<file path="src/rtl/z80_io_uart.sv">
// z80_io_uart: 8N1 serial port on the Z80 I/O bus with a small RX FIFO.
// BASE_ADDR+0: TX byte (write) / RX FIFO head (read).
// BASE_ADDR+1: status read {4'b0, framing_err, rx_overrun, tx_busy, rx_avail}.
// Optional: define Z80_IO_UART_IRQ_EN to add an active-low int_n output.
module z80_io_uart #(
  parameter logic [7:0] BASE_ADDR = 8'h10,
  parameter int         CLK_DIV   = 16,
  parameter int         RX_DEPTH  = 4
) (
  input  logic       clk,
  input  logic       reset,
  input  logic       iorq_n,
  input  logic       m1_n,
  input  logic       rd_n,
  input  logic       wr_n,
  input  logic [7:0] port_addr,
  input  logic [7:0] data_in,
  output logic [7:0] data_out,
  output logic       data_oe,
`ifdef Z80_IO_UART_IRQ_EN
  output logic       int_n,
`endif
  output logic       txd,
  input  logic       rxd
);
  localparam int         AW      = $clog2(RX_DEPTH);
  localparam int         CW      = AW + 1;
  localparam logic [7:0] STAT_A  = BASE_ADDR + 8'd1;
  localparam logic [15:0] DIV_M1  = 16'(CLK_DIV - 1);
  localparam logic [15:0] HALF_M1 = 16'(CLK_DIV / 2 - 1);

  typedef enum logic [1:0] {S_IDLE, S_START, S_DATA, S_STOP} st_e;

  // Bus decode; interrupt-acknowledge cycles (m1_n=0) never select us.
  logic is_data, is_stat, sel, rd_acc, wr_acc, wr_first, rd_end;
  logic rd_acc_q, wr_acc_q, rd_stat_q;
  assign is_data  = (port_addr == BASE_ADDR);
  assign is_stat  = (port_addr == STAT_A);
  assign sel      = ~iorq_n & m1_n & (is_data | is_stat);
  assign rd_acc   = sel & ~rd_n;
  assign wr_acc   = sel & ~wr_n;
  assign wr_first = wr_acc & ~wr_acc_q;
  assign rd_end   = rd_acc_q & ~rd_acc;

  // TX state
  st_e         tx_st_q, tx_st_d;
  logic [15:0] tx_cnt_q, tx_cnt_d;
  logic [2:0]  tx_bit_q, tx_bit_d;
  logic [7:0]  tx_sh_q, tx_sh_d;
  logic        tx_busy;

  // RX state
  st_e         rx_st_q, rx_st_d;
  logic [15:0] rx_cnt_q, rx_cnt_d;
  logic [2:0]  rx_bit_q, rx_bit_d;
  logic [7:0]  rx_sh_q, rx_sh_d;
  logic        rx_s1_q, rx_s2_q, rx_prev_q, rx_fall;
  logic        rx_push, ferr_set;

  // FIFO and flags
  logic [7:0]    fifo_q [RX_DEPTH];
  logic [AW-1:0] wptr_q, rptr_q;
  logic [CW-1:0] cnt_q;
  logic          ovr_q, ferr_q, rx_avail, full, pop, do_push, ovr_set, flg_clr;

  assign tx_busy  = (tx_st_q != S_IDLE);
  assign rx_avail = (cnt_q != '0);
  assign full     = (cnt_q == CW'(RX_DEPTH));
  assign pop      = rd_end & ~rd_stat_q & rx_avail;
  assign flg_clr  = rd_end & rd_stat_q;
  assign do_push  = rx_push & (~full | pop);
  assign ovr_set  = rx_push & full & ~pop;
  assign rx_fall  = rx_prev_q & ~rx_s2_q;

  // Access history: edge detection for writes, end-of-read side effects.
  always_ff @(posedge clk) begin
    if (reset) begin
      rd_acc_q  <= 1'b0;
      wr_acc_q  <= 1'b0;
      rd_stat_q <= 1'b0;
    end else begin
      rd_acc_q <= rd_acc;
      wr_acc_q <= wr_acc;
      if (rd_acc) rd_stat_q <= is_stat;
    end
  end

  // Read data is combinational so it tracks the bus for the whole access.
  always_comb begin
    data_out = 8'h00;
    data_oe  = rd_acc;
    if (rd_acc) begin
      if (is_stat) data_out = {4'b0, ferr_q, ovr_q, tx_busy, rx_avail};
      else if (rx_avail) data_out = fifo_q[rptr_q];
    end
  end

  // TX state register.
  always_ff @(posedge clk) begin
    if (reset) begin
      tx_st_q  <= S_IDLE;
      tx_cnt_q <= '0;
      tx_bit_q <= '0;
      tx_sh_q  <= '0;
    end else begin
      tx_st_q  <= tx_st_d;
      tx_cnt_q <= tx_cnt_d;
      tx_bit_q <= tx_bit_d;
      tx_sh_q  <= tx_sh_d;
    end
  end

  // TX next state: start/data/stop each CLK_DIV cycles; writes while busy drop.
  always_comb begin
    tx_st_d  = tx_st_q;
    tx_cnt_d = tx_cnt_q + 16'd1;
    tx_bit_d = tx_bit_q;
    tx_sh_d  = tx_sh_q;
    case (tx_st_q)
      S_IDLE: begin
        tx_cnt_d = '0;
        if (wr_first && is_data) begin
          tx_sh_d = data_in;
          tx_st_d = S_START;
        end
      end
      S_START: if (tx_cnt_q == DIV_M1) begin
        tx_cnt_d = '0;
        tx_bit_d = '0;
        tx_st_d  = S_DATA;
      end
      S_DATA: if (tx_cnt_q == DIV_M1) begin
        tx_cnt_d = '0;
        tx_sh_d  = {1'b0, tx_sh_q[7:1]};
        tx_bit_d = tx_bit_q + 3'd1;
        if (tx_bit_q == 3'd7) tx_st_d = S_STOP;
      end
      S_STOP: if (tx_cnt_q == DIV_M1) begin
        tx_cnt_d = '0;
        tx_st_d  = S_IDLE;
      end
      default: tx_st_d = S_IDLE;
    endcase
  end

  // Line level follows state, so reset returns txd high the next cycle.
  always_comb begin
    case (tx_st_q)
      S_START: txd = 1'b0;
      S_DATA:  txd = tx_sh_q[0];
      default: txd = 1'b1;
    endcase
  end

  // RX synchronizer (idle-high preset) and RX state register.
  always_ff @(posedge clk) begin
    if (reset) begin
      rx_s1_q   <= 1'b1;
      rx_s2_q   <= 1'b1;
      rx_prev_q <= 1'b1;
      rx_st_q   <= S_IDLE;
      rx_cnt_q  <= '0;
      rx_bit_q  <= '0;
      rx_sh_q   <= '0;
    end else begin
      rx_s1_q   <= rxd;
      rx_s2_q   <= rx_s1_q;
      rx_prev_q <= rx_s2_q;
      rx_st_q   <= rx_st_d;
      rx_cnt_q  <= rx_cnt_d;
      rx_bit_q  <= rx_bit_d;
      rx_sh_q   <= rx_sh_d;
    end
  end

  // RX next state: half-bit start check rejects glitches, then mid-bit samples.
  always_comb begin
    rx_st_d  = rx_st_q;
    rx_cnt_d = rx_cnt_q + 16'd1;
    rx_bit_d = rx_bit_q;
    rx_sh_d  = rx_sh_q;
    rx_push  = 1'b0;
    ferr_set = 1'b0;
    case (rx_st_q)
      S_IDLE: begin
        rx_cnt_d = '0;
        if (rx_fall) rx_st_d = S_START;
      end
      S_START: if (rx_cnt_q == HALF_M1) begin
        rx_cnt_d = '0;
        rx_bit_d = '0;
        rx_st_d  = rx_s2_q ? S_IDLE : S_DATA;
      end
      S_DATA: if (rx_cnt_q == DIV_M1) begin
        rx_cnt_d = '0;
        rx_sh_d  = {rx_s2_q, rx_sh_q[7:1]};
        rx_bit_d = rx_bit_q + 3'd1;
        if (rx_bit_q == 3'd7) rx_st_d = S_STOP;
      end
      S_STOP: if (rx_cnt_q == DIV_M1) begin
        rx_cnt_d = '0;
        rx_st_d  = S_IDLE;
        if (rx_s2_q) rx_push = 1'b1;
        else         ferr_set = 1'b1;
      end
      default: rx_st_d = S_IDLE;
    endcase
  end

  // FIFO pointers/count and sticky flags; a same-cycle set beats the clear.
  always_ff @(posedge clk) begin
    if (reset) begin
      wptr_q <= '0;
      rptr_q <= '0;
      cnt_q  <= '0;
      ovr_q  <= 1'b0;
      ferr_q <= 1'b0;
    end else begin
      if (do_push) wptr_q <= wptr_q + AW'(1);
      if (pop)     rptr_q <= rptr_q + AW'(1);
      if (do_push && !pop)      cnt_q <= cnt_q + CW'(1);
      else if (pop && !do_push) cnt_q <= cnt_q - CW'(1);
      ovr_q  <= (ovr_q  & ~flg_clr) | ovr_set;
      ferr_q <= (ferr_q & ~flg_clr) | ferr_set;
    end
  end

  // FIFO storage; contents only matter where the count says they are live.
  always_ff @(posedge clk) begin
    if (do_push) fifo_q[wptr_q] <= rx_sh_q;
  end

`ifdef Z80_IO_UART_IRQ_EN
  // Level interrupt while data is waiting, registered one cycle behind the FIFO.
  always_ff @(posedge clk) begin
    if (reset) int_n <= 1'b1;
    else       int_n <= ~rx_avail;
  end
`endif
endmodule

</file>
<file path="config.mk">
export PLATFORM = asap7
export DESIGN_NAME = z80_io_uart
export DESIGN_NICKNAME = d
export VERILOG_FILES = /design/src/rtl/z80_io_uart.sv
export SDC_FILE = /design/constraint.sdc
export NUM_CORES = 1
export LEC_CHECK = 0
export ABC_AREA = 1
export BUFFER_PORTS_ARGS = -buffer_cell BUFx2_ASAP7_75t_R
export CAP_MARGIN = 20
export CORE_MARGIN = 1
export CORE_UTILIZATION = 45
export CORNER = WC
export CTS_CLUSTER_SIZE = 24
export DETAILED_ROUTE_END_ITERATION = 8
export PLACE_DENSITY = 0.67
export SYNTH_ARGS = -nofsm -noshare
export SYNTH_HDL_FRONTEND = slang
export SYNTH_SLANG_ARGS = --single-unit
</file>
<file path="constraint.sdc">
# times in ps, capacitances in fF
create_clock -name clk -period 580 [get_ports clk]
set_input_delay 29 -clock clk [delete_from_list [all_inputs] [get_ports clk]]
set_output_delay 29 -clock clk [all_outputs]
set_load 2 [all_outputs]
</file>
==> results of run 1 <==
## report_power, final
group          internal, mW  switching [mW]  total [mW]
sequential            0.174         0.00310       0.177
combinational       0.00976          0.0122      0.0228
clock                0.0485          0.0545       0.103
total                 0.232          0.0698       0.303
## final cells by class
cell class / count / share of cell area [%]
Multi-Input combinational cell: 415 / 49.8
Sequential cell: 107 / 34.4
Inverter: 118 / 5.94
Timing Repair Buffer: 53 / 4.36
Tap cell: 100 / 3.22
Clock buffer: 14 / 2.06
Clock inverter: 2 / 0.161
## worst max-delay path, cell delays in order, from the launching register on
cell	delay (ps)
DFFHQNx1	100
NOR2x1	38
NAND2x2	35
NOR2x2	31
AND2x4	36
AND2x2	36
NOR2x2	24
AOI21x1	88
BUFx6f	62
NAND3x1	19
AOI21x1	21
## per-layer routing
metal  track usage [%]  wire length [microns]  up-vias
M1                   -                      -     2207
M2                16.0                    571     2778
M3                13.6                    627      166
M4                1.60                     81       27
M5                1.71                     25        0
M6                   0                      0        0
M7                   0                      0        -
## cells by family (layout without fill, tap and decap cells)
family	after synthesis	in the layout
XOR/XNOR	4	4
flip-flops	107	107
buffers and inverters	154	187
AO/OA/AOI/OAI	160	160
AND/OR/NAND/NOR	251	251
## registers in the layout, indices dropped and copies added, names as in the netlist, 3 cells and up, named ones only
signal / cells
rx_cnt_q: 16
tx_cnt_q: 16
rx_sh_q: 8
cnt_q: 3
fifo_q: 32
rx_bit_q: 3
tx_sh_q: 8
tx_bit_q: 3
## cell usage in the layout, fill, tap and decap left out, drive strengths merged, types with 2 or more instances in the layout
cell    Yosys  layout
AND2       11      11
AND3       45      45
AND4        3       3
AO21       40      40
AO32        5       5
AOI21      23      23
AOI211      2       2
BUF        36      67
DFFHQN    107     107
INV       118     120
NAND2     105     105
NAND3      21      21
NOR2       48      48
NOR3        7       7
OA21       28      28
OA211      11      11
OAI21      50      50
OR3         7       7
OR5         2       2
XNOR2       3       3
## what timing repair did
action	in CTS	in global routing
hold buffers	11	3
endpoints found under the setup margin	0	0
endpoints found under the hold margin	8	3
## through the flow
step	hold WS, ps	std cells	util [%]	area (sq um)	power, mW
2_1_floorplan	39.5	676	-	85.2	0.203
3_3_place_gp	67.9	779	47.3	87.5	0.206
3_5_place_dp	68.8	779	47.3	87.5	0.207
4_1_cts	0.0111	806	48.8	90.4	0.305
5_1_grt	7.21	809	48.9	90.6	0.311
6_report	12.1	809	48.9	90.6	0.303
## worst max path at each step
| stage | endpoint |
|---|---|
| 3_5_place_dp | tx_sh_q[1] |
| 2_1_floorplan | fifo_q[3][5] |
| 3_3_place_gp | tx_sh_q[1] |
| 4_1_cts | tx_sh_q[1] |
| 5_1_grt | tx_sh_q[2] |
| 6_report | tx_sh_q[1] |
==> run summary, run 1 <==
============================================================================================
Reg2reg setup slack ...........................................................        63 ps
Effective utilization at floorplan ............................................        46.0%
Slew margin rel. ..............................................................        34.2%
Count of warnings emitted by yosys ............................................            1
Worst supply voltage drop on vdd ..............................................      1.63 mV
Most frequent cells after synthesis ........................................... INVx1 (109), DFFHQNx1 (107), NAND2x1 (75), OAI21x1 (50), AND3x1 (43)
Number of buffers inserted to repair setup after CTS ..........................            0
Largest family of logic cells by synthesized area ............................. simple AND/OR/NAND/NOR gates
Routed WL per cell ............................................................ 1.61 microns
Maximum net fanout on the critical path .......................................            6
DR vias .......................................................................         5178
Clk pin slew, worst setup/hold paths ..........................................        44 ps
Critical hold path startpoint .................................................         rd_n
Syn Nets ......................................................................          699
Max-slew violation count ......................................................            0
Overall track demand over capacity in global routing ..........................        6.78%
Cells after synthesis .........................................................          676
Chip Width .................................................................... 15.8 microns
Top-area cell type share of the netlist area ..................................        36.6%
Slew @ Worst Pin ..............................................................       211 ps
Final setup skew ..............................................................      8.17 ps
Synth Flop Type ...............................................................     DFFHQNx1
Max-cap violations ............................................................            0
Combined flip-flop and latch cell area ........................................   31.2 sq um
Type of the setup path with the least slack ...................................      reg2reg
Pin count of the biggest net entering global routing ..........................           24
Fraction of layout cells with a size suffix above 1 ...........................        25.2%
Worst min-delay path category .................................................       in2reg
Number of buffers between clock root and the deepest sink .....................            2
CTS tree ......................................................................         done
Number of buffers inserted during clock tree synthesis ........................            9
First-pass iteration count of the detailed router .............................            4
Skew-Pair Late Insertion Delay ................................................        97 ps
Setup crit start kind .........................................................    flip-flop
Residual overflow from global routing .........................................            0
Final ANT Viol Nets ...........................................................            0
Compound-cell area share of the yosys netlist .................................        20.2%
Xor and xnor fraction of the mapped netlist area ..............................       0.753%
Core Footprint ................................................................    185 sq um
Library cells used by synthesis ...............................................           38
Setup repair after global routing missed its margin ...........................           no
Share of the cycle needed by the critical path after routing ..................        89.1%
Data arrival at the endpoint of the critical path .............................       588 ps
Cell type with the highest aggregate area in the netlist ......................     DFFHQNx1
Final WL ...................................................................... 1310 microns
Post-synthesis register bit count .............................................          107
Worst Hold Path EP ............................................................     rd_acc_q
Share of synthesized cell area in full adder, half adder and majority cells ...           0%
Via density per instance ......................................................         6.40
Post-route DRC ................................................................            0
Basic-gate share of the synthesized area counting and, or, nand and nor cells .        31.9%
Endpoint of the lowest-slack register-to-register path ........................   tx_sh_q[1]
Multi-input gate area in the final layout .....................................   45.1 sq um
Post-cts sizing count .........................................................            0
Area contributors post-synth .................................................. DFFHQNx1 (37%), NAND2x1 (7.7%), OAI21x1 (6.8%)
Chip Height ................................................................... 15.8 microns
Last weighted congestion value of the routability-driven placer ...............        0.568
CTS Root Cell .................................................................        BUFx4
Layout area overhead ..........................................................        6.30%
Asr flop ratio synth ..........................................................           0%
Row cnt .......................................................................           50
Hold Crit Depth ...............................................................            4
Detailed Route Iter0 Violations ...............................................           77
Synth Area per Inst ...........................................................  0.126 sq um
TritonCTS Sinks ...............................................................          107
Fmax achieved .................................................................     1.94 GHz
Share of the yosys chip area belonging to registers ...........................        36.6%
Setup crit end kind ...........................................................    flip-flop
Vias in the first global route ................................................         5054
Critical Path RT ..............................................................       652 ps
Final Setup Violations ........................................................            0
Top Ports .....................................................................           33
# diodes ......................................................................            0
Pleak .........................................................................      1150 nW
First-pass GRT wire length .................................................... 2230 microns
Final Hold Violating Endpoints ................................................            0
HPWL after detailed placement ................................................. 1010 microns
Port Buffer Count .............................................................           32
Reg-to-reg startpoint .........................................................  tx_cnt_q[0]
Final WS setup ................................................................      63.3 ps
Count leader, synth ...........................................................        INVx1
Power density over cell area .................................................. 3350 mW/mm^2
Nets ..........................................................................          727
Post-Route Setup TNS ..........................................................         0 ps
Maximum level of the CTS H-tree ...............................................            3
Post-Place Setup Slack ........................................................      70.4 ps
Fill cell total of the finished layout ........................................          928
Period minus WS final .........................................................       517 ps
Netlist area before placement .................................................   85.2 sq um
Status ........................................................................    completed
Startpoint of the most critical setup path ....................................  tx_cnt_q[0]
Worst R2R Path Depth ..........................................................           10
Die area ......................................................................    248 sq um
============================================================================================
No activity file was read; power rests on OpenSTA's default activity.
==> run 2: changes to the inputs <==
--- a/config.mk
+++ b/config.mk
@@ -9,11 +9,11 @@
 export BUFFER_PORTS_ARGS = -buffer_cell BUFx2_ASAP7_75t_R
 export CAP_MARGIN = 20
 export CORE_MARGIN = 1
-export CORE_UTILIZATION = 45
+export CORE_UTILIZATION = 51
 export CORNER = WC
 export CTS_CLUSTER_SIZE = 24
 export DETAILED_ROUTE_END_ITERATION = 8
-export PLACE_DENSITY = 0.67
+export PLACE_DENSITY = 0.73
 export SYNTH_ARGS = -nofsm -noshare
 export SYNTH_HDL_FRONTEND = slang
 export SYNTH_SLANG_ARGS = --single-unit
==> run 2 against run 1 <==
Against the previous run: largest cell class unchanged; utilization is 6.7 points higher; first-iteration DRC count is 30% higher; combinational power hardly changed.
==> run summary, run 2 (synthesis results as in run 1) <==
=====================================================================================
First-pass iteration count of the detailed router ......................            4
CTS tree ...............................................................         done
Reg2reg setup slack ....................................................        71 ps
Routed WL per cell ..................................................... 1.63 microns
Pleak ..................................................................      1150 nW
Type of the setup path with the least slack ............................      reg2reg
Number of buffers inserted to repair setup after CTS ...................            0
Residual overflow from global routing ..................................            0
Row cnt ................................................................           47
Data arrival at the endpoint of the critical path ......................       589 ps
Overall track demand over capacity in global routing ...................        7.45%
Core Footprint .........................................................    163 sq um
Setup crit end kind ....................................................    flip-flop
Worst-path cell with the longest stage delay ...........................     DFFHQNx1
Setup repair after global routing missed its margin ....................           no
WL M4 ..................................................................   87 microns
Status .................................................................    completed
Post-layout utilization of the core ....................................        55.6%
Worst supply voltage drop on vdd .......................................      1.44 mV
Final WL ............................................................... 1310 microns
Chip Width ............................................................. 14.9 microns
Post-route DRC .........................................................            0
Via density per instance ...............................................         6.59
Maximum net fanout on the critical path ................................            6
Slew @ Worst Pin .......................................................       191 ps
Worst min-delay path category ..........................................       in2reg
Largest Register .......................................................       fifo_q
Final setup skew .......................................................      8.47 ps
Vias in the first global route .........................................         4924
Sum of routed wire segments on M2 ......................................  575 microns
Fmax achieved ..........................................................     1.96 GHz
Critical path depth in cells ...........................................           10
Nets ...................................................................          728
Worst stage delay on the critical path .................................       101 ps
# diodes ...............................................................            0
Reg-to-reg startpoint ..................................................  tx_cnt_q[0]
DR vias ................................................................         5302
Registers with the highest flip-flop counts ............................ fifo_q x32, rx_cnt_q x16, tx_cnt_q x16
Layout area overhead ...................................................        6.50%
Clk pin slew, worst setup/hold paths ...................................        48 ps
Maximum level of the CTS H-tree ........................................            3
Pin count of the biggest net entering global routing ...................           22
Period minus WS final ..................................................       509 ps
Last weighted congestion value of the routability-driven placer ........        0.556
Critical Path RT .......................................................       659 ps
Final Hold Violating Endpoints .........................................            0
Worst R2R Path Depth ...................................................           10
Final ANT Viol Nets ....................................................            0
Max-slew violation count ...............................................            0
Setup crit start kind ..................................................    flip-flop
Max-cap violations .....................................................            0
Endpoint of the lowest-slack register-to-register path .................   tx_st_q[0]
Effective utilization at floorplan .....................................        52.2%
DR WL M3 ...............................................................  621 microns
Post-Route Setup TNS ...................................................         0 ps
Largest register FFs ...................................................           32
HPWL after detailed placement ..........................................  991 microns
Final Setup Violations .................................................            0
Port Buffer Count ......................................................           32
Critical path buffers and inverters ....................................            1
CTS Root Cell ..........................................................        BUFx4
Power density over cell area ........................................... 3460 mW/mm^2
Number of buffers inserted during clock tree synthesis .................            9
Share of the cycle needed by the critical path after routing ...........        87.8%
Skew-Pair Late Insertion Delay .........................................        99 ps
Fill cell total of the finished layout .................................          811
Top Ports ..............................................................           33
Critical hold path startpoint ..........................................   data_in[2]
Detailed Route Iter0 Violations ........................................          100
End of the critical path ...............................................   tx_st_q[0]
Chip Height ............................................................ 14.9 microns
Most frequent standard cell in the layout excluding fill and tap cells .        INVx1
First-pass GRT wire length ............................................. 2220 microns
Cells along the critical path .......................................... NOR2x1, NAND2x2, NOR2x2, AND2x4, AND2x2, NOR2x2, AOI21x1, BUFx6f, NAND3x1, AOI21x1
Slew margin rel. .......................................................        40.4%
TritonCTS Sinks ........................................................          107
Number of buffers between clock root and the deepest sink ..............            2
Most frequent cells in the layout ...................................... INVx1 (109), DFFHQNx1 (107), NAND2x1 (75)
Die area ...............................................................    223 sq um
Startpoint of the most critical setup path .............................  tx_cnt_q[0]
Fraction of layout cells with a size suffix above 1 ....................        25.4%
Cell family with most CP delay ......................................... simple AND/OR/NAND/NOR gates
=====================================================================================
run 2: per-stage QoR:
stage          setup WS (ps)  instance area (sq um)  hold WS [ps]  total power, mW  cells
3_5_place_dp            74.2                   87.5          68.1            0.207    775
4_1_cts                 70.6                   90.5         0.706            0.316    801
2_1_floorplan            125                   85.2          39.5            0.203    676
3_3_place_gp            79.9                   87.5          67.7            0.206    775
6_report                70.6                   90.7          3.14            0.314    804
5_1_grt                 46.5                   90.7         0.676            0.322    804
run 2: per-layer routing:
metal	up-vias	track usage (%)	part of all wire, %
M4	26	1.77	6.6
M5	0	2.12	2.1
M1	2209	-	-
M7	-	0	0
M3	197	13.9	47
M6	0	0	0
M2	2870	18.6	44
run 2: cell type report:
class,instances,area [sq um],area share (%)
Timing Repair Buffer,54,4.02,4.43
Multi-Input combinational cell,415,45.1,49.7
Clock buffer,12,2.00,2.20
Clock inverter,4,0.292,0.321
Sequential cell,107,31.2,34.4
Inverter,118,5.38,5.93
Tap cell,94,2.74,3.02
run 2: report_power, final:
group	switching (mW)	internal, mW
Sequential	0.00311	0.174
Combinational	0.0124	0.00977
Clock	0.0571	0.0570
run 2: how the worst min path moves through the flow:
stage          slack [ps]  cells past startpoint    endpoint
6_report                3                      4  tx_sh_q[2]
5_1_grt               0.7                      4  tx_sh_q[5]
4_1_cts               0.7                      4  tx_sh_q[1]
3_5_place_dp           68                      3    wr_acc_q
3_3_place_gp           68                      3    wr_acc_q
2_1_floorplan          40                      2    wr_acc_q
run 2: what timing repair did:
item | 4_1_cts | 5_1_grt
endpoints found under the hold margin | 8 | 3
resized for setup | 0 | 0
hold buffers | 10 | 3
run 2: tightest hold or removal path, stage by stage:
cell     delay, ps
BUFx2           23
AO21x1          33
NAND3x1         26
AOI21x1         18
==> run 3: changes to the inputs <==
--- a/config.mk
+++ b/config.mk
@@ -8,6 +8,7 @@
 export ABC_AREA = 1
 export BUFFER_PORTS_ARGS = -buffer_cell BUFx2_ASAP7_75t_R
 export CAP_MARGIN = 20
+export CORE_ASPECT_RATIO = 0.5
 export CORE_MARGIN = 1
 export CORE_UTILIZATION = 51
 export CORNER = WC
==> run 3 against run 2 <==
Against the previous run: sequential cell count unchanged; cell area decreased by 0.31%; routed wire length is 2.7% lower; sequential share of layout area increased by 0.11 points; hold slack gained 2.7 ps; critical endpoint is now fifo_q[3][7]; largest cell class unchanged.
==> run summary, run 3 (synthesis results as in run 1) <==
=====================================================================================
Clk pin slew, worst setup/hold paths ...................................        48 ps
Number of buffers inserted to repair setup after CTS ...................            0
Slew @ Worst Pin .......................................................       199 ps
Power density over cell area ........................................... 3380 mW/mm^2
Fmax achieved ..........................................................     1.96 GHz
Post-route DRC .........................................................            0
Share of the cycle needed by the critical path after routing ...........        87.8%
Overall track demand over capacity in global routing ...................        7.36%
Final ANT Viol Nets ....................................................            0
TritonCTS Sinks ........................................................          107
Layout area overhead ...................................................        6.18%
Most frequent standard cell in the layout excluding fill and tap cells .        INVx1
Maximum net fanout on the critical path ................................           16
Setup crit start kind ..................................................    flip-flop
Routed WL per cell ..................................................... 1.64 microns
Registers with the highest flip-flop counts ............................ fifo_q x32, rx_cnt_q x16, tx_cnt_q x16
Worst supply voltage drop on vdd .......................................      1.35 mV
Pleak ..................................................................      1150 nW
Slew margin rel. .......................................................        38.0%
Nets ...................................................................          731
Relative contribution of sequential cells to total power ...............        58.0%
Type of the setup path with the least slack ............................      reg2reg
Cell internal power dissipation ........................................     0.226 mW
First-pass iteration count of the detailed router ......................            4
Setup repair after global routing missed its margin ....................           no
Number of buffers inserted during clock tree synthesis .................            9
Final setup skew .......................................................      9.43 ps
Effective utilization at floorplan .....................................        52.4%
Pin count of the biggest net entering global routing ...................           23
Critical Path RT .......................................................       656 ps
Placed standard-cell area ..............................................   86.6 sq um
Largest Register .......................................................       fifo_q
Maximum level of the CTS H-tree ........................................            3
Final Setup Violations .................................................            0
DR vias ................................................................         5183
Worst min-delay path category ..........................................       in2reg
Setup crit end kind ....................................................    flip-flop
Net switching power ....................................................    0.0779 mW
Residual overflow from global routing ..................................            0
Share of total power in combinational logic ............................         7.6%
Number of buffers between clock root and the deepest sink ..............            2
Detailed Route Iter0 Violations ........................................          137
CTS tree ...............................................................         done
Skew-Pair Late Insertion Delay .........................................       101 ps
Final WL ............................................................... 1280 microns
Max-slew violation count ...............................................            0
Vias in the first global route .........................................         4843
Core Footprint .........................................................    163 sq um
Data arrival at the endpoint of the critical path ......................       585 ps
Chip Width ............................................................. 20.3 microns
Non-Filler Instances ...................................................          779
Max-cap violations .....................................................            0
First-pass GRT wire length ............................................. 2170 microns
CTS Root Cell ..........................................................        BUFx4
# diodes ...............................................................            0
Most frequent cells in the layout ...................................... INVx1 (109), DFFHQNx1 (107), NAND2x1 (75)
Period minus WS final ..................................................       509 ps
Top Ports ..............................................................           33
Layout Cell Area excl Fill .............................................   90.5 sq um
HPWL after detailed placement ..........................................  953 microns
Largest register FFs ...................................................           32
Last weighted congestion value of the routability-driven placer ........        0.536
Via density per instance ...............................................         6.65
Power consumption ......................................................     0.305 mW
Inst Count DP ..........................................................          746
Clk pwr share ..........................................................        34.4%
Fill cell total of the finished layout .................................          853
Fraction of layout cells with a size suffix above 1 ....................        25.7%
Row cnt ................................................................           33
Port Buffer Count ......................................................           32
Sw frac ................................................................        25.5%
Post-Route Setup TNS ...................................................         0 ps
Die area ...............................................................    226 sq um
Chip Height ............................................................ 11.1 microns
Final Hold Violating Endpoints .........................................            0
Status .................................................................    completed
=====================================================================================
==> run 3: timing repair <==
item | 4_1_cts | 5_1_grt
endpoints found under the setup margin | 0 | 0
endpoints found under the hold margin | 15 | 0
gates resized for setup | 0 | 0
hold buffers | 17 | 0
==> run 3: layout make-up <==
cell class              count  area, sq um  share of cell area (%)
repair buffers             57         4.24                    4.69
multi-input cells         415         45.1                    49.9
flip-flops and latches    107         31.2                    34.5
well taps                  66         1.92                    2.13
clock buffers              11         1.43                    1.58
clock inverters             5         1.18                    1.31
inverters                 118         5.38                    5.95
==> run 3: critical path, stage by stage, from the launching register on <==
cell and delay, ps:
DFFHQNx1 107, NOR2x2 43, NAND2x2 41, NOR2x1 33
NAND3x2 41, NOR2x2 31, AND3x4 56, NAND2x2 76
NAND2x1 36, OAI21x1 18
==> run 3: final timing paths <==
check | start | end | slack, ps | cells past startpoint
max | rx_cnt_q[0] | fifo_q[3][7] | 71 | 9
max reg2reg | rx_cnt_q[0] | fifo_q[3][7] | 71 | 9
min | rd_n | rd_acc_q | 6 | 4
min reg2reg | rx_s1_q | rx_s2_q | 68 | 1
==> run 3: layer usage <==
layer	routed length [microns]	global-route usage, %	share of wire (%)	vias up
M1	-	-	-	2215
M2	566	17.9	44	2770
M3	598	13.9	47	161
M4	74	1.92	5.8	37
M5	37	2.14	2.9	0
M6	0	0	0	0
M7	0	0	0	-
==> run 3: per-stage QoR <==
step	setup WS (ps)	util [%]	hold slack (ps)
after floorplan	125	-	39.5
after global placement	81.6	53.3	66.4
after detailed placement	78.1	53.3	66.7
after CTS	67.4	55.6	3.47
after global routing	46.0	55.6	4.61
final	70.7	55.6	5.85
==> run 3: power by group through the flow <==
stage | clock network (mW) | logic (mW) | registers (mW)
floorplan | 0 | 0.0198 | 0.184
global placement | 0 | 0.0216 | 0.185
detailed placement | 0 | 0.0218 | 0.185
CTS | 0.107 | 0.0232 | 0.177
global route | 0.112 | 0.0244 | 0.178
finish | 0.105 | 0.0231 | 0.177
